The PDK used here is IHP SG13G2 with a modified .lib file: the timing, capacitance and power values were changed, while the .lef, .gds and wire RC files are unchanged. All results below are for the modified .lib, and differ from what the original PDK gives.

<file path="config.mk">
export PLATFORM = ihp-sg13g2
export DESIGN_NAME = cjoin3_sync_mmu
export DESIGN_NICKNAME = d
export VERILOG_FILES = /design/src/rtl/mmu_hs_pkg.sv /design/src/rtl/hs_arrival_slot.sv /design/src/rtl/cjoin3_sync_mmu.sv
export SDC_FILE = /design/constraint.sdc
export NUM_CORES = 1
export LEC_CHECK = 0
export BUFFER_PORTS_ARGS = -buffer_cell sg13g2_buf_4
export CAP_MARGIN = 20
export CELL_PAD_IN_SITES_DETAIL_PLACEMENT = 1
export CELL_PAD_IN_SITES_GLOBAL_PLACEMENT = 2
export CORE_UTILIZATION = 35
export CTS_CLUSTER_DIAMETER = 40
export DETAILED_ROUTE_END_ITERATION = 6
export GPL_ROUTABILITY_DRIVEN = 0
export LIB_FILES = /design/modified/sg13g2_stdcell_typ_1p20V_25C.lib
export PLACE_DENSITY_LB_ADDON = 0.1
export RECOVER_POWER = 100
export SYNTH_ARGS = -nofsm -noshare
export SYNTH_HDL_FRONTEND = slang
export SYNTH_SLANG_ARGS = --single-unit
</file>
<file path="constraint.sdc">
create_clock -name clk -period 3.7 [get_ports clk]
set_input_delay 0 -clock clk [delete_from_list [all_inputs] [get_ports clk]]
set_output_delay 0 -clock clk [all_outputs]
set_load 0.1 [all_outputs]
</file>
<file path="src/rtl/mmu_hs_pkg.sv">
// Shared handshake definitions for the MMU drive/free blocks.
// FSM state codes and the branch count of the 3-way splitter/join.
package mmu_hs_pkg;

    localparam int HS_PORTS = 3;

    localparam logic [2:0] S_IDLE    = 3'd0;
    localparam logic [2:0] S_COLLECT = 3'd1;
    localparam logic [2:0] S_FIRE    = 3'd2;
    localparam logic [2:0] S_WAIT    = 3'd3;
    localparam logic [2:0] S_RELEASE = 3'd4;

endpackage

</file>
<file path="src/rtl/hs_arrival_slot.sv">
// One join input: arrival flag, captured data word, and the
// per-branch protocol check (duplicate or out-of-phase drive).
module hs_arrival_slot
    import mmu_hs_pkg::*;
#(
    parameter int DATA_W = 32
) (
    input  logic              clk,
    input  logic              rstn,
    input  logic              drive,
    input  logic [DATA_W-1:0] data,
    input  logic              accOpen,
    input  logic              clear,
    output logic              arrived,
    output logic              accept,
    output logic              violation,
    output logic [DATA_W-1:0] word
);

    assign accept    = drive && accOpen && !arrived;
    assign violation = drive && (!accOpen || arrived);

    // Capture the first token per round; RELEASE re-arms the slot.
    always_ff @(posedge clk or negedge rstn) begin
        if (!rstn) begin
            arrived <= 1'b0;
            word    <= '0;
        end else if (clear) begin
            arrived <= 1'b0;
        end else if (accept) begin
            arrived <= 1'b1;
            word    <= data;
        end
    end

endmodule

</file>
<file path="src/rtl/cjoin3_sync_mmu.sv">
// Clocked 3-way join for the MMU drive/free handshake.
// Waits for all three branch tokens, fires once, returns free.
module cjoin3_sync_mmu
    import mmu_hs_pkg::*;
#(
    parameter int DATA_W  = 32,
    parameter int STALL_W = 8
) (
    input  logic                  clk,
    input  logic                  rstn,
    input  logic                  i_drive0,
    input  logic                  i_drive1,
    input  logic                  i_drive2,
    input  logic [DATA_W-1:0]     i_data0,
    input  logic [DATA_W-1:0]     i_data1,
    input  logic [DATA_W-1:0]     i_data2,
    output logic                  o_free0,
    output logic                  o_free1,
    output logic                  o_free2,
    output logic                  o_driveNext,
    output logic [3*DATA_W-1:0]   o_dataNext,
    input  logic                  i_freeNext,
    output logic                  o_busy,
    output logic                  o_stall,
    output logic                  o_err
);

    logic [2:0]          state;
    logic [2:0]          nextState;
    logic [HS_PORTS-1:0] drv;
    logic [HS_PORTS-1:0] arr;
    logic [HS_PORTS-1:0] acc;
    logic [HS_PORTS-1:0] vio;
    logic [HS_PORTS-1:0] nextArr;
    logic [DATA_W-1:0]   dIn  [HS_PORTS];
    logic [DATA_W-1:0]   word [HS_PORTS];
    logic [STALL_W-1:0]  cnt;
    logic [STALL_W-1:0]  cntNext;
    logic                accOpen;
    logic                clear;
    logic                freeErr;
    logic                freeQ;

    assign drv     = {i_drive2, i_drive1, i_drive0};
    assign dIn[0]  = i_data0;
    assign dIn[1]  = i_data1;
    assign dIn[2]  = i_data2;
    assign accOpen = (state == S_IDLE) || (state == S_COLLECT);
    assign clear   = (state == S_RELEASE);
    assign nextArr = arr | acc;
    assign freeErr = i_freeNext &&
                     !((state == S_FIRE) || (state == S_WAIT));

    for (genvar k = 0; k < HS_PORTS; k++) begin : gSlot
        hs_arrival_slot #(
            .DATA_W (DATA_W)
        ) uSlot (
            .clk       (clk),
            .rstn      (rstn),
            .drive     (drv[k]),
            .data      (dIn[k]),
            .accOpen   (accOpen),
            .clear     (clear),
            .arrived   (arr[k]),
            .accept    (acc[k]),
            .violation (vio[k]),
            .word      (word[k])
        );
    end

    assign o_dataNext = {word[2], word[1], word[0]};
    assign o_free0    = freeQ;
    assign o_free1    = freeQ;
    assign o_free2    = freeQ;

    // Next-state decode for the join round.
    always_comb begin
        nextState = S_IDLE;
        unique case (1'b1)
            accOpen: begin
                if (&nextArr)
                    nextState = S_FIRE;
                else if (|nextArr)
                    nextState = S_COLLECT;
                else
                    nextState = S_IDLE;
            end
            state == S_FIRE,
            state == S_WAIT:
                nextState = i_freeNext ? S_RELEASE : S_WAIT;
            state == S_RELEASE:
                nextState = S_IDLE;
            default:
                nextState = S_IDLE;
        endcase
    end

    // Watchdog: count COLLECT cycles, saturate, clear on FIRE.
    always_comb begin
        cntNext = cnt;
        if (nextState == S_FIRE)
            cntNext = '0;
        else if ((state == S_COLLECT) && !(&cnt))
            cntNext = cnt + 1'b1;
    end

    // State, counter and registered status/handshake outputs.
    always_ff @(posedge clk or negedge rstn) begin
        if (!rstn) begin
            state       <= S_IDLE;
            cnt         <= '0;
            o_driveNext <= 1'b0;
            freeQ       <= 1'b0;
            o_busy      <= 1'b0;
            o_stall     <= 1'b0;
            o_err       <= 1'b0;
        end else begin
            state       <= nextState;
            cnt         <= cntNext;
            o_driveNext <= (nextState == S_FIRE);
            freeQ       <= (nextState == S_RELEASE);
            o_busy      <= (nextState != S_IDLE);
            o_stall     <= (nextState == S_COLLECT) && (&cntNext);
            if ((|vio) || freeErr)
                o_err <= 1'b1;
        end
    end

endmodule

</file>
<file path="ihp-sg13g2_excerpts/config.mk">
# From ihp-sg13g2/config.mk (excerpt)
# The design's config.mk overrides what is set with ?=.
export DONT_USE_CELLS += \
sg13g2_lgcp_1 \
sg13g2_sighold \
sg13g2_slgcp_1 \
sg13g2_dfrbp_2
export CORE_MARGIN ?= 17.5
export PLACE_DENSITY ?= 0.65
export MIN_ROUTING_LAYER    ?= Metal2
export MAX_ROUTING_LAYER    ?= Metal5
</file>
<file path="ihp-sg13g2_excerpts/tech.lef">
# From ihp-sg13g2/lef/sg13g2_tech.lef (excerpt)
LAYER Metal1
  TYPE ROUTING ;
  DIRECTION HORIZONTAL ;
  PITCH 0.42 ;
  WIDTH 0.16 ;
END Metal1
LAYER Metal2
  TYPE ROUTING ;
  DIRECTION VERTICAL ;
  PITCH 0.48 ;
  WIDTH 0.20 ;
END Metal2
LAYER Metal3
  TYPE ROUTING ;
  DIRECTION HORIZONTAL ;
  PITCH 0.42 ;
  WIDTH 0.20 ;
END Metal3
LAYER Metal4
  TYPE ROUTING ;
  DIRECTION VERTICAL ;
  PITCH 0.48 ;
  WIDTH 0.20 ;
END Metal4
LAYER Metal5
  TYPE ROUTING ;
  DIRECTION HORIZONTAL ;
  PITCH 0.42 ;
  WIDTH 0.20 ;
END Metal5
# From ihp-sg13g2/lef/sg13g2_stdcell.lef (excerpt)
SITE CoreSite
  CLASS CORE ;
  SIZE 0.48 BY 3.78 ;
END CoreSite
</file>
<file path="ihp-sg13g2_excerpts/setRC.tcl">
# From ihp-sg13g2/setRC.tcl (excerpt)
# Resistance in kohm and capacitance in pF, per um of wire. Final timing uses extracted values instead.
set_layer_rc -layer Metal2 -resistance 2.53519E-03 -capacitance 1.69121E-04
set_layer_rc -layer Metal3 -resistance 1.54329E-03 -capacitance 1.82832E-04
set_layer_rc -layer Metal4 -resistance 6.31424E-04 -capacitance 1.66454E-04
set_layer_rc -layer Metal5 -resistance 6.84051E-04 -capacitance 8.57431E-05
set_wire_rc -signal -resistance 2.07259E-03 -capacitance 1.73072E-04
set_wire_rc -clock -resistance 2.48603E-03 -capacitance 1.44812E-04
</file>
<file path="ihp-sg13g2_excerpts/modified/cells.lib">
/* modified .lib: these are not the original PDK's values */
/* Excerpt of the modified library that the flow read. It holds, for a selection of cell families,
   the type with the most instances after synthesis of run 1. Some cells of the worst setup path
   after layout of run 1 are included. Delay tables are given for some arcs of that path, cut to the
   rows and columns near its slews and loads. Where several tables fit an arc's edges, the slowest
   sets its delay; tables that set no delay on this path are left out. The other tables are samples,
   cut to their first index points. Other cells, attributes and tables are omitted. */
/* /design/modified/sg13g2_stdcell_typ_1p20V_25C.lib (modified) */
library (sg13g2_stdcell_typ_1p20V_25C) {
  delay_model : table_lookup;
  capacitive_load_unit (1,pf);
  leakage_power_unit : "1pW";
  time_unit : "1ns";
  voltage_unit : "1V";
  input_threshold_pct_fall : 50;
  input_threshold_pct_rise : 50;
  nom_voltage : 1.2;
  output_threshold_pct_fall : 50;
  output_threshold_pct_rise : 50;
  slew_lower_threshold_pct_fall : 20;
  slew_lower_threshold_pct_rise : 20;
  slew_upper_threshold_pct_fall : 80;
  slew_upper_threshold_pct_rise : 80;
  power_lut_template (POWER_7x7ds1) {
    variable_1 : input_transition_time;
    variable_2 : total_output_net_capacitance;
  }
  lu_table_template (TIMING_DELAY_7x7ds1) {
    variable_1 : input_net_transition;
    variable_2 : total_output_net_capacitance;
  }
  power_lut_template (passive_POWER_7x1ds1) {
    variable_1 : input_transition_time;
  }
  cell (sg13g2_a21oi_1) {
    area : 9.072;
    cell_leakage_power : 89.2921;
    pin (Y) {
      direction : "output";
      function : "!((A1*A2)+B1)";
      max_capacitance : 0.3;
      timing () {
        related_pin : "A1";
        timing_sense : negative_unate;
        timing_type : combinational;
        cell_rise (TIMING_DELAY_7x7ds1) {
          index_1 ("0.0186, 0.0966, 0.174");
          index_2 ("0.001, 0.0234, 0.039");
          values ( \
            "0.0530085, 0.201934, 0.303672", \
            "0.082092, 0.238613, 0.340829", \
            "0.0980124, 0.269451, 0.372968" \
          );
        }
      }
    }
    pin (A1) {
      direction : "input";
      capacitance : 0.00343587;
    }
    pin (A2) {
      direction : "input";
      capacitance : 0.00347642;
    }
    pin (B1) {
      direction : "input";
      capacitance : 0.00328125;
    }
  }
  cell (sg13g2_and2_1) {
    area : 9.072;
    cell_leakage_power : 130.73;
    pin (X) {
      direction : "output";
      function : "(A*B)";
      max_capacitance : 0.3;
      timing () {
        related_pin : "A";
        timing_sense : positive_unate;
        timing_type : combinational;
        cell_rise (TIMING_DELAY_7x7ds1) {
          index_1 ("0.0186, 0.0966, 0.174");
          index_2 ("0.001, 0.0234, 0.039");
          values ( \
            "0.0735902, 0.149941, 0.198451", \
            "0.109321, 0.186752, 0.235178", \
            "0.132768, 0.211116, 0.259793" \
          );
        }
      }
    }
    pin (A) {
      direction : "input";
      capacitance : 0.00272054;
    }
    pin (B) {
      direction : "input";
      capacitance : 0.00271365;
    }
  }
  cell (sg13g2_buf_1) {
    area : 7.2576;
    pin (X) {
      direction : "output";
      function : "A";
      max_capacitance : 0.3;
      timing () {
        related_pin : "A";
        timing_sense : positive_unate;
        timing_type : combinational;
        cell_fall (TIMING_DELAY_7x7ds1) {
          index_1 ("0.0966, 0.174, 0.3294, 0.6408");
          index_2 ("0.001, 0.0234, 0.039, 0.0648");
          values ( \
            "0.134206, 0.223154, 0.278023, 0.368204", \
            "0.165511, 0.256638, 0.31168, 0.402101", \
            "0.208378, 0.305505, 0.360397, 0.450918", \
            "0.264812, 0.372517, 0.427464, 0.51777" \
          );
        }
      }
    }
    pin (A) {
      direction : "input";
      capacitance : 0.00192388;
    }
  }
  cell (sg13g2_buf_4) {
    area : 14.5152;
    cell_leakage_power : 313.739;
    pin (X) {
      direction : "output";
      function : "A";
      max_capacitance : 1.2;
      internal_power () {
        related_pin : "A";
        rise_power (POWER_7x7ds1) {
          index_1 ("0.0186, 0.0966, 0.174");
          index_2 ("0.001, 0.0936, 0.156");
          values ( \
            "0.0113013, 0.012417, 0.0125058", \
            "0.0111357, 0.0119138, 0.0121061", \
            "0.0113096, 0.0117547, 0.0118742" \
          );
        }
      }
    }
    pin (A) {
      direction : "input";
      capacitance : 0.00314683;
    }
  }
  cell (sg13g2_dfrbpq_1) {
    area : 48.9888;
    cell_leakage_power : 515.621;
    pin (Q) {
      direction : "output";
      function : "IQ";
      max_capacitance : 0.3;
      timing () {
        related_pin : "CLK";
        timing_sense : non_unate;
        timing_type : rising_edge;
        cell_fall (TIMING_DELAY_7x7ds1) {
          index_1 ("0.0186, 0.0966");
          index_2 ("0.001, 0.0234");
          values ( \
            "0.192856, 0.261398", \
            "0.239868, 0.308566" \
          );
        }
      }
    }
    pin (CLK) {
      direction : "input";
      capacitance : 0.00312974;
      internal_power () {
        rise_power (passive_POWER_7x1ds1) {
          index_1 ("0.0186, 0.0966");
          values ( \
            "0.00729089, 0.00703593" \
          );
        }
      }
    }
    pin (D) {
      direction : "input";
      capacitance : 0.00160417;
    }
    pin (RESET_B) {
      direction : "input";
      capacitance : 0.00574793;
    }
    ff (IQ,IQN) {
      clear : "RESET_B'";
      clocked_on : "CLK";
      next_state : "D";
    }
  }
  cell (sg13g2_inv_1) {
    area : 5.4432;
    cell_leakage_power : 93.2447;
    pin (Y) {
      direction : "output";
      function : "!(A)";
      max_capacitance : 0.3;
      timing () {
        related_pin : "A";
        timing_sense : negative_unate;
        timing_type : combinational;
        cell_rise (TIMING_DELAY_7x7ds1) {
          index_1 ("0.0186, 0.0966, 0.174");
          index_2 ("0.001, 0.0234, 0.039");
          values ( \
            "0.0203591, 0.0840479, 0.126856", \
            "0.0394351, 0.126105, 0.170619", \
            "0.0489647, 0.15942, 0.209125" \
          );
        }
      }
    }
    pin (A) {
      direction : "input";
      capacitance : 0.00237998;
    }
  }
  cell (sg13g2_mux2_1) {
    area : 18.144;
    cell_leakage_power : 234.022;
    pin (X) {
      direction : "output";
      function : "(!S*A0)+(S*A1)";
      max_capacitance : 0.3;
      timing () {
        related_pin : "S";
        timing_sense : negative_unate;
        timing_type : combinational;
        when : "(A0 * !A1)";
        cell_rise (TIMING_DELAY_7x7ds1) {
          index_1 ("0.174, 0.3294");
          index_2 ("0.001, 0.0234");
          values ( \
            "0.183139, 0.258004", \
            "0.214885, 0.28982" \
          );
        }
      }
      internal_power () {
        related_pin : "S";
        rise_power (POWER_7x7ds1) {
          index_1 ("0.0186, 0.0966, 0.174");
          index_2 ("0.001, 0.0234");
          values ( \
            "0.00726142, 0.0075659", \
            "0.00718834, 0.00747738", \
            "0.00716338, 0.00739578" \
          );
        }
      }
    }
    pin (A0) {
      direction : "input";
      capacitance : 0.00278055;
    }
    pin (A1) {
      direction : "input";
      capacitance : 0.00288461;
    }
    pin (S) {
      direction : "input";
      capacitance : 0.00505031;
    }
  }
  cell (sg13g2_nand3b_1) {
    area : 12.7008;
    pin (Y) {
      direction : "output";
      function : "!(!A_N*B*C)";
      max_capacitance : 0.3;
      timing () {
        related_pin : "C";
        timing_sense : negative_unate;
        timing_type : combinational;
        cell_fall (TIMING_DELAY_7x7ds1) {
          index_1 ("0.3294, 0.6408");
          index_2 ("0.0234, 0.039, 0.0648");
          values ( \
            "0.434897, 0.581372, 0.81222", \
            "0.543781, 0.707998, 0.956652" \
          );
        }
      }
    }
    pin (A_N) {
      direction : "input";
      capacitance : 0.00213366;
    }
    pin (B) {
      direction : "input";
      capacitance : 0.00285417;
    }
    pin (C) {
      direction : "input";
      capacitance : 0.00287025;
    }
  }
  cell (sg13g2_nand4_1) {
    area : 10.8864;
    cell_leakage_power : 118.128;
    pin (Y) {
      direction : "output";
      function : "!(A*B*C*D)";
      max_capacitance : 0.3;
    }
    pin (A) {
      direction : "input";
      capacitance : 0.00275619;
    }
    pin (B) {
      direction : "input";
      capacitance : 0.00288993;
    }
    pin (C) {
      direction : "input";
      capacitance : 0.00290791;
    }
    pin (D) {
      direction : "input";
      capacitance : 0.00287937;
    }
  }
  cell (sg13g2_nor2_1) {
    area : 7.2576;
    cell_leakage_power : 77.1189;
    pin (Y) {
      direction : "output";
      function : "!(A+B)";
      max_capacitance : 0.3;
      timing () {
        related_pin : "B";
        timing_sense : negative_unate;
        timing_type : combinational;
        cell_rise (TIMING_DELAY_7x7ds1) {
          index_1 ("0.0186, 0.0966");
          index_2 ("0.001, 0.0234, 0.039");
          values ( \
            "0.0489123, 0.23168, 0.356008", \
            "0.0804793, 0.280399, 0.404866" \
          );
        }
      }
    }
    pin (A) {
      direction : "input";
      capacitance : 0.00316231;
    }
    pin (B) {
      direction : "input";
      capacitance : 0.00303582;
    }
  }
  cell (sg13g2_o21ai_1) {
    area : 9.072;
    cell_leakage_power : 150.702;
    pin (Y) {
      direction : "output";
      function : "!((A1+A2)*B1)";
      max_capacitance : 0.3;
      timing () {
        related_pin : "A1";
        timing_sense : negative_unate;
        timing_type : combinational;
        cell_rise (TIMING_DELAY_7x7ds1) {
          index_1 ("0.0186, 0.0966, 0.174");
          index_2 ("0.001, 0.0234");
          values ( \
            "0.100931, 0.337677", \
            "0.143976, 0.386608", \
            "0.171965, 0.428485" \
          );
        }
      }
    }
    pin (A1) {
      direction : "input";
      capacitance : 0.00343898;
    }
    pin (A2) {
      direction : "input";
      capacitance : 0.00340741;
    }
    pin (B1) {
      direction : "input";
      capacitance : 0.00327382;
    }
  }
  cell (sg13g2_or3_1) {
    area : 12.7008;
    cell_leakage_power : 110.95;
    pin (X) {
      direction : "output";
      function : "(A+B+C)";
      max_capacitance : 0.3;
      timing () {
        related_pin : "A";
        timing_sense : positive_unate;
        timing_type : combinational;
        cell_rise (TIMING_DELAY_7x7ds1) {
          index_1 ("0.0186, 0.0966, 0.174");
          index_2 ("0.001, 0.0234");
          values ( \
            "0.0690753, 0.141451", \
            "0.112823, 0.18562", \
            "0.142566, 0.216532" \
          );
        }
      }
    }
    pin (A) {
      direction : "input";
      capacitance : 0.00272394;
    }
    pin (B) {
      direction : "input";
      capacitance : 0.00265401;
    }
    pin (C) {
      direction : "input";
      capacitance : 0.00252323;
    }
  }
  cell (sg13g2_xnor2_1) {
    area : 14.5152;
    cell_leakage_power : 171.395;
    pin (Y) {
      direction : "output";
      function : "!(A^B)";
      max_capacitance : 0.3;
      timing () {
        related_pin : "A";
        timing_sense : non_unate;
        timing_type : combinational;
        cell_rise (TIMING_DELAY_7x7ds1) {
          index_1 ("0.0186, 0.0966");
          index_2 ("0.001, 0.0234, 0.039");
          values ( \
            "0.0647314, 0.221834, 0.328853", \
            "0.097506, 0.260114, 0.367566" \
          );
        }
      }
    }
    pin (A) {
      direction : "input";
      capacitance : 0.00539692;
    }
    pin (B) {
      direction : "input";
      capacitance : 0.00488478;
    }
  }
}
</file>
(results with the modified .lib)
# Cells and area after synthesis of run 1, for the excerpt's cell types
synth_cell_usage:
  columns: ["cell", "n", "area_um2"]
  rows:
  - ["dfrbpq_1", 114, 5584.7]
  - ["mux2_1", 99, 1796.3]
  - ["nor2_1", 13, 94.3]
  - ["o21ai_1", 11, 99.8]
  - ["buf_4", 9, 130.6]
  - ["a21oi_1", 7, 63.5]
  - ["inv_1", 7, 38.1]
  - ["nand4_1", 6, 65.3]
  - ["xnor2_1", 3, 43.5]
  - ["nand3b_1", 3, 38.1]
  - ["and2_1", 3, 27.2]
  - ["buf_1", 2, 14.5]
  - ["or3_1", 1, 12.7]
  - ["other types (14)", 25, 361.0]
  - ["all cells", 303, 8369.8]

# Cell delays on the worst setup path of the routed design of run 1
# With extracted wires. A load is pins plus wire; the timer also models wire resistance, so a delay can differ from the table's value at that load.
layout_path_start:
  kind: "flip-flop to flip-flop"
  launch_clk_at_ns: 0.5817
layout_arcs:
  columns: ["cell", "pins", "edges", "wire_delay_in_ns", "input_transition_ns", "load_pF", "cell_delay_ns", "out_arrival_ns"]
  rows:
  - ["dfrbpq_1", "CLK to Q", "rise to fall", 0.0000, 0.0370, 0.0180, 0.2558, 0.8375]
  - ["nor2_1", "B to Y", "fall to rise", 0.0001, 0.0787, 0.0285, 0.3093, 1.1470]
  - ["nand3b_1", "C to Y", "rise to fall", 0.0003, 0.3390, 0.0475, 0.6608, 1.8081]
  - ["buf_1", "A to X", "fall to fall", 0.0014, 0.6122, 0.0293, 0.3869, 2.1964]
  - ["buf_1", "A to X", "fall to fall", 0.0003, 0.1620, 0.0585, 0.3743, 2.5711]
  - ["mux2_1", "S to X", "fall to rise", 0.0006, 0.2912, 0.0110, 0.2404, 2.8121]
layout_capture:
  arrival_ns: 2.8123
  required_ns: 4.1298
  path_slack_ns: 1.3175

(results with the modified .lib)
==> results.ini, run 1 <==
[layout]
nets=787
syn_to_final_growth_pct=67.38
diodes=0
drive_gt1_share_pct=23.67
final_util_pct=60.13

[timing]
rsz0062_at_grt=false
max_freq_mhz=419.7
slew_headroom_pct=70.90
slew_viol_final=0
fin_crit_sh_pct=64.39
finalSetupViolations=0
tightest_slew_ns=0.7296
drv_fanout=1
fin_tns_setup_ns=0
fin_skew_ns=0.01332
finalCriticalPeriod_ns=2.382
hold_violations=0

[die]
fp-row-count=40
core-area_um2=23300
dieArea_um2=35960
io_pins=205
die_w_um=189.6
die_y_um=189.6
taps=0
initial_core_util_pct=35.93

[worst_setup_path]
cpPeakStageDelay_ns=0.66
crit_fanout=8
end_kind=flop
path_common_cell=buf_1
crit_cells=5
crit_required_ns=4.13
reg2reg_depth=5
r2r_setup_slack_ns=1.32
critPathBufInv=2
r2r-end=gSlot[2].uSlot.word[3]$_DFFE_PN0P_
r2r-start=o_free0$_DFF_PN0_
cp-endpoint=gSlot[2].uSlot.word[3]$_DFFE_PN0P_
setup.worst_path.class=flop to flop
crit_chain=nor2_1, nand3b_1, buf_1, buf_1, mux2_1
cp_top_family=simple AND/OR/NAND/NOR gates
crit_slowest_cell=nand3b_1
worstSetupStartpoint=o_free0$_DFF_PN0_
worstSetupStartpointType=flop
cp_data_arrival_time_ns=2.81

[global_routing]
grt_overflow=0
grt_use_metal2_pct=24.34
use_metal4_pct=0.03726
grt_first_pass_wirelength_um=36540
grt-busiest-layer=Metal2
gr-usage-metal3_pct=14.02
grt_pass1_vias=4395
grt_use_total_pct=9.312
grt_max_degree=17
grt_antenna_before_repair=0

[drt]
dr_wl_metal4_um=145
ant_nets=0
drc=0
routedWlPerCell_um=35.16
drtIter0Drc=168
dr.pass1.iters=4
wl_metal3_um=10500
wl_um=24510
routed_via_density=5.458
wl_metal2_um=13860
vias=3804

[synthesis]
synth_area_um2=8370
synth_top_area_share_pct=66.72
syn-num-nets=405
ys_seq_area_share_pct=66.72
yosysWarnings=1
synth_top_area_cell=dfrbpq_1
syn_inst=303
yosysUniqueCellTypes=27
syn_area_per_cell_um2=27.62
ys_seq_elements=114
synth.area.top_cells=dfrbpq_1 67%, mux2_1 21%, buf_4 1.6%

[clock_network]
cts_sinks=114
insertion_delay_ns=0.59
cts_tree=built
clk_pin_slew_worst_paths_ns=0.04
postCtsSetupRepairBufs=0
h-tree-depth=5
cts_inserted_buffers=49
cts-root-buf=buf_8
clk_path_buf_depth=3

[hold_path]
min_path_type=input port to flop
hold_start=i_freeNext

[placed_design]
portBuffers=204
dpl.hpwl_um=16070

[status]
status=finished, violations left
violations=max-fanout violations

[power]
p_leak_nw=660.3
irDropWorstVdd_v=0.01143
power_density_nw_per_um2=410.7

[job]
maxCapViolCount=0

==> synth_stat cells, drive strengths merged <==
library cell,count
nor3,4
mux2,99
nand3b,3
nor4,3
dfrbpq,114
and4,1
o21ai,11
a22oi,1
nand2b,1
buf,17
a21oi,7
nor2,13
and2,3
nor2b,1
nand4,6
or3,1
nand2,4
xnor2,3
nand3,2
xor2,1
inv,7
or2,1
==> cell type report <==
cell class	instances	area, um^2
Multi-Input combinational cell	165	2439
Fill cell	1329	9288
Inverter	7	38.10
Clock buffer	63	1707
Sequential cell	114	5585
Timing Repair Buffer	348	4240
==> registers in the layout (all words and copies together), names as in the netlist <==
register and cells:
gSlot.uSlot.word 96, cnt 8, gSlot.uSlot.arrived 3, state 2, o_busy 1, o_driveNext 1
o_err 1, o_free0 1, o_stall 1
==> cell usage in the layout (no fill, tap or decap), types with 2 or more instances in the layout <==
master         netlist  layout
buf_8                1      33
buf_1                2     139
nand3b_1             3       3
mux2_1              99      99
nand2_1              3       3
inv_1                7       7
o21ai_1             11      11
nand4_1              6       6
nor2_1              13      13
xnor2_1              3       3
buf_4                9     114
dlygate4sd3_1        0     109
buf_16               2      16
nand3_1              2       2
nor3_1               4       4
and2_1               3       3
a21oi_1              7       7
nor4_1               0       2
dfrbpq_1           114     114
==> logic make-up after synthesis <==
logic type                after synthesis  share of synthesized area (%)
buffers and inverters                  24                          3.880
AOI/OAI and AO/OA                      19                          2.081
DFF                                   114                          66.72
muxes                                  99                          21.46
xor gates and xnor gates                4                         0.6937
and+or+nand+nor                        43                          5.159
==> worst min path at each step <==
stage	to	slack, ns	cells past startpoint
finish	state[1]$_DFF_PN0_	0.26	3
global route	gSlot[2].uSlot.word[8]$_DFFE_PN0P_	0.23	3
global placement	gSlot[1].uSlot.word[9]$_DFFE_PN0P_	0.25	2
CTS	gSlot[2].uSlot.word[3]$_DFFE_PN0P_	0.23	3
detailed placement	gSlot[2].uSlot.word[11]$_DFFE_PN0P_	0.25	2
floorplan	cnt[0]$_DFF_PN0_	0.12	0
==> where the power goes <==
part           internal (mW)  switching (mW)
logic                  0.449            2.13
clock network          0.895           0.511
registers               1.58           0.187
==> timing repair <==
item,4_1_cts,5_1_grt
endpoints found under the hold margin,106,0
resized for setup,0,0
hold buffers,109,0
==> tightest hold or removal path: stages <==
cell           delay (ns)
dlygate4sd3_1        0.55
buf_4                0.16
o21ai_1              0.09
==> routing by layer <==
layer,part of all wire [%],vias to the layer above
Metal5,0,-
Metal4,0.59,0
Metal3,43,16
Metal2,57,1838
Metal1,-,1950
==> through the flow <==
| stage | worst slack (ns) | power (mW) | instance area [um^2] | hold WS [ns] | std cells |
|---|---|---|---|---|---|
| after CTS | 1.287 | 5.983 | 14790 | 0.2309 | 697 |
| final | 1.318 | 5.754 | 14010 | 0.2634 | 697 |
| after floorplan | 1.701 | 3.854 | 8370 | 0.1205 | 303 |
| after detailed placement | 1.296 | 4.496 | 11300 | 0.2515 | 525 |
| after global placement | 1.394 | 4.472 | 11300 | 0.2503 | 525 |
| after global routing | 1.007 | 5.994 | 14010 | 0.2271 | 697 |
Note: power is estimated with default switching activity, not from simulation.
==> inputs of run 2 (changes only) <==
--- a/config.mk
+++ b/config.mk
@@ -9,7 +9,7 @@
 export CAP_MARGIN = 20
 export CELL_PAD_IN_SITES_DETAIL_PLACEMENT = 1
 export CELL_PAD_IN_SITES_GLOBAL_PLACEMENT = 2
-export CORE_UTILIZATION = 35
+export CORE_UTILIZATION = 34
 export CTS_CLUSTER_DIAMETER = 40
 export DETAILED_ROUTE_END_ITERATION = 6
 export GPL_ROUTABILITY_DRIVEN = 0
==> constraint.sdc (replaced) <==
create_clock -name clk -period 2.25 [get_ports clk]
set_input_delay 0 -clock clk [delete_from_list [all_inputs] [get_ports clk]]
set_output_delay 0 -clock clk [all_outputs]
set_load 0.1 [all_outputs]
(results with the modified .lib)
==> run 2 against run 1 <==
Fmax rose by 26%. Combinational power rose by 62%. First-iteration DRC count fell by 40%. Wire length fell by 3.7%. Clock power rose by 62%. Largest power group unchanged. The run still ends with max-fanout violations unresolved. Critical path depth fell by 1. Register-to-register slack got worse by 0.96 ns.
==> results.ini, run 2 (synthesized netlist as in run 1, its figures left out) <==
[global_routing]
grt_max_degree=17
grt_first_pass_wirelength_um=34980
grt_use_total_pct=8.673
grt_overflow=0
grt_pass1_vias=4337
grt_antenna_before_repair=0

[layout]
nets=787
top_regs=gSlot.uSlot.word: 96 flops, cnt: 8 flops, gSlot.uSlot.arrived: 3 flops
multiInputGateArea_um2=2439
final-seq-area_um2=5585
final_util_pct=57.47
final_common_cell=buf_1
syn_to_final_growth_pct=66.51
drive_gt1_share_pct=23.67
mostFrequentLayoutCells=147 x buf_1, 114 x buf_4, 114 x dfrbpq_1
diodes=0
top_register=gSlot.uSlot.word
fill_cells=1395
largest_reg_flops=96

[clock_network]
clk_path_buf_depth=3
cts_resized=0
h-tree-depth=5
ctsHoldBuffers=101
clk_pin_slew_worst_paths_ns=0.04
insertion_delay_ns=0.59
cts_tree=built
postCtsSetupRepairBufs=0
cts-root-buf=buf_8
cts_inserted_buffers=49
cts_sinks=114

[worst_setup_path]
setup.worst_path.class=flop to flop
crit_required_ns=2.68
worstSetupStartpointType=flop
cp_top_family=simple AND/OR/NAND/NOR gates
crit_fanout=8
critPathBufInv=1
cp_data_arrival_time_ns=2.33
cpPeakStageDelay_ns=0.49
crit_slowest_cell=nand3b_1
crit_chain=nor2_1, nand3b_1, buf_1, mux2_1
end_kind=flop

[status]
status=finished, violations left
violations=max-fanout violations

[power]
irDropWorstVdd_v=0.005972
p_int_mw=4.756
power_density_nw_per_um2=673.4
pwr-share-comb_pct=44.6
p_leak_nw=724.6
p_switching_mw=4.629
p_seq_share_pct=30.9
clockPowerShare_pct=24.4
swShare_pct=49.32

[timing]
finalCriticalPeriod_ns=1.895
rsz0062_at_grt=false
fin_tns_setup_ns=0
hold-worst-slack_ns=0.2734
hold_violations=0
slew_headroom_pct=70.53
finalSetupViolations=0
tightest_slew_ns=0.7388
drv_fanout=1
max_freq_mhz=527.8
fin_skew_ns=0.01629
fin_crit_sh_pct=84.20
slew_viol_final=0

[die]
taps=0
die_w_um=191.9
dieArea_um2=36830
core-area_um2=24250
initial_core_util_pct=34.51
io_pins=205
die_y_um=191.9
fp-row-count=41

[drt]
drtIter0Drc=101
dr.pass1.iters=4
drc=0
routedWlPerCell_um=33.85
routed_via_density=5.336
vias=3719
ant_nets=0
wl_um=23590

[job]
maxCapViolCount=0

[hold_path]
min_path_type=input port to flop

[placed_design]
portBuffers=204
dpl.hpwl_um=16440

==> run 2: cell count changes in the layout (fill, tap and decap cells not counted) <==
cell | previous run | this run
dlygate4sd3_1 | 109 | 101
buf_1 | 139 | 147
==> run 2: worst paths after layout <==
check	slack, ns	to	startpoint	cells after the start
setup reg to reg	0.36	gSlot[2].uSlot.word[30]$_DFFE_PN0P_	o_free0$_DFF_PN0_	4
max in group asynchronous	0.63	gSlot[2].uSlot.word[0]$_DFFE_PN0P_	rstn	5
hold reg to reg	0.38	gSlot[0].uSlot.word[17]$_DFFE_PN0P_	gSlot[0].uSlot.word[17]$_DFFE_PN0P_	1
setup / recovery	0.36	gSlot[2].uSlot.word[30]$_DFFE_PN0P_	o_free0$_DFF_PN0_	4
min in group asynchronous	0.55	gSlot[2].uSlot.word[25]$_DFFE_PN0P_	rstn	2
hold / removal	0.27	gSlot[0].uSlot.word[3]$_DFFE_PN0P_	i_data0[3]	3
==> run 2: layer usage <==
layer | wire, um | global-route usage, % | up-vias
Metal5 | 0 | 0 | -
Metal2 | 13010 | 21.70 | 1757
Metal3 | 10450 | 13.71 | 13
Metal1 | - | - | 1949
Metal4 | 124 | 0.1091 | 0
==> run 2: cell type report <==
class	count	share of cell area, %
flip-flops and latches	114	40.07
clock buffers	63	12.25
multi-input cells	165	17.50
repair buffers	348	29.90
inverters	7	0.2734
==> run 2: power groups by stage <==
stage	Sequential, mW	Combinational (mW)	Clock [mW]
after global routing	2.98	4.34	2.44
final	2.90	4.19	2.29
after global placement	2.94	4.43	0
after floorplan	5.63	0.712	0
after CTS	2.94	4.55	2.31
after detailed placement	2.94	4.46	0
==> run 2: through the flow <==
step	total power, mW	std cells	worst slack, ns	cell area [um^2]
floorplan	6.338	303	0.2509	8370
global placement	7.367	532	0.3795	11350
detailed placement	7.398	533	0.3299	11360
CTS	9.793	697	0.2615	14710
global route	9.761	697	0.1513	13940
finish	9.385	697	0.3554	13940
==> run 2: worst min-delay path, stage by stage <==
cell	delay [ns]
dlygate4sd3_1	0.56
buf_4	0.13
mux2_1	0.12
==> inputs of run 3 (changes only) <==
==> constraint.sdc (replaced) <==
create_clock -name clk -period 1.9 [get_ports clk]
set_input_delay 0 -clock clk [delete_from_list [all_inputs] [get_ports clk]]
set_output_delay 0 -clock clk [all_outputs]
set_load 0.1 [all_outputs]
(results with the modified .lib)
==> run 3 against run 2 <==
The run still ends with max-fanout violations unresolved. Flip-flop and latch count unchanged. Non-clock buffer count increased by 8. Wire length increased by 0.17%. Combinational power increased by 18%. Fmax increased by 4.7%. Sequential power increased by 19%. Worst setup slack got worse by 0.26 ns. Total power increased by 18%. Critical path type unchanged.
==> results.ini, run 3 (synthesized netlist as in run 1, its figures left out) <==
[timing]
fin_crit_sh_pct=95.23
max_freq_mhz=552.7
fin_tns_setup_ns=0
tightest_slew_ns=0.7252
slew_headroom_pct=71.08
finalSetupViolations=0
fin_skew_ns=0.008859
finalCriticalPeriod_ns=1.809
slew_viol_final=0
rsz0062_at_grt=false
drv_fanout=1
setup_slack_ns=0.09057
hold_violations=0

[layout]
top_regs=gSlot.uSlot.word: 96 flops, cnt: 8 flops, gSlot.uSlot.arrived: 3 flops
mostFrequentLayoutCells=148 x buf_1, 114 x buf_4, 113 x dfrbpq_1
final_common_cell=buf_1
largest_reg_flops=96
diodes=0
final_util_pct=57.86
drive_gt1_share_pct=24.68
top_register=gSlot.uSlot.word
syn_to_final_growth_pct=67.64
nets=795

[worst_setup_path]
cp_top_family=buffers and inverters
critPathBufInv=2
crit_chain=buf_2, nor2_1, a22oi_1, o21ai_1, nand4_1, dlygate4sd3_1
worstSetupStartpoint=state[1]$_DFF_PN0_
crit_slowest_cell=dlygate4sd3_1
cp_data_arrival_time_ns=2.24
cpPeakStageDelay_ns=0.66
r2r-start=state[1]$_DFF_PN0_
end_kind=flop
worstSetupStartpointType=flop
crit_fanout=8
crit_required_ns=2.33
setup.worst_path.class=flop to flop

[die]
die_y_um=191.9
initial_core_util_pct=34.51
io_pins=205
taps=0
dieArea_um2=36830
fp-row-count=41
core-area_um2=24250
die_w_um=191.9

[placed_design]
portBuffers=204
place_ws_ns=0.05049
dpl.hpwl_um=16040

[power]
p_switching_mw=5.474
power.total_mw=11.11
clockPowerShare_pct=24.4
p_leak_nw=719.1
irDropWorstVdd_v=0.008786
p_seq_share_pct=31.0
power_density_nw_per_um2=792.2
p_int_mw=5.640
pwr-share-comb_pct=44.5
swShare_pct=49.25

[drt]
wl_um=23630
routed_via_density=5.322
drtIter0Drc=133
routedWlPerCell_um=33.52
ant_nets=0
dr.pass1.iters=5
vias=3752
dr_wl_metal4_um=186
wl_metal2_um=13120
wl_metal3_um=10330
drc=0

[clock_network]
h-tree-depth=5
clk_pin_slew_worst_paths_ns=0.04
cts_sinks=114
cts_inserted_buffers=49
clk_path_buf_depth=3
insertion_delay_ns=0.59
cts_tree=built
cts-root-buf=buf_8

[job]
maxCapViolCount=0

[global_routing]
grt_max_degree=17
grt_first_pass_wirelength_um=34390
grt_pass1_vias=4289
grt_use_total_pct=8.655
grt_antenna_before_repair=0
grt_overflow=0

[status]
status=finished, violations left
violations=max-fanout violations

[hold_path]
hold_start=i_data1[14]
min_path_type=input port to flop

[run 3: timing repair]
item / CTS / global route
resized for setup: 0 / 2
endpoints found under the hold margin: 106 / 0
hold buffers: 102 / 0
setup buffers: 0 / 3
setup endpoints to repair: 0 / 51
[run 3: worst paths after layout]
kind                       slack [ns]  cells past startpoint                                   to
max in group asynchronous        0.45                      4  gSlot[1].uSlot.word[12]$_DFFE_PN0P_
min in group asynchronous        0.50                      2   gSlot[0].uSlot.word[5]$_DFFE_PN0P_
max                              0.09                      6                    o_err$_DFFE_PN0P_
min reg2reg                      0.38                      1  gSlot[0].uSlot.word[31]$_DFFE_PN0P_
min                              0.26                      3  gSlot[1].uSlot.word[14]$_DFFE_PN0P_
max reg2reg                      0.09                      6                    o_err$_DFFE_PN0P_
[run 3: layout make-up]
class / instances / area [um^2]
clock buffer: 63 / 1707
sequential: 114 / 5587
timing repair buffer: 356 / 4246
fill: 1410 / 10220
multi-input combinational: 165 / 2453
inverter: 7 / 38.10
[run 3: tightest hold or removal path, cell delays in order]
cell and delay (ns):
dlygate4sd3_1 0.56, buf_4 0.13, mux2_1 0.11
[run 3: metrics by stage]
| stage | instances | instance area (um^2) | hold WS, ns |
|---|---|---|---|
| after detailed placement | 537 | 11400 | 0.2512 |
| after CTS | 702 | 14780 | 0.2339 |
| after floorplan | 303 | 8372 | 0.1205 |
| after global routing | 705 | 14030 | 0.2244 |
| after global placement | 537 | 11400 | 0.2500 |
| final | 705 | 14030 | 0.2645 |
[run 3: power by group through the flow]
stage               logic (mW)  clock network, mW  registers [mW]
floorplan                0.841                  0            6.66
global placement          5.24                  0            3.49
detailed placement        5.26                  0            3.50
CTS                       5.37               2.73            3.49
global route              5.14               2.89            3.53
finish                    4.95               2.72            3.45
[run 3: routing by layer]
metal	global-route usage (%)	part of all wire (%)
Metal2	22.01	56
Metal3	13.48	44
Metal4	0	0.79
Metal5	0	0
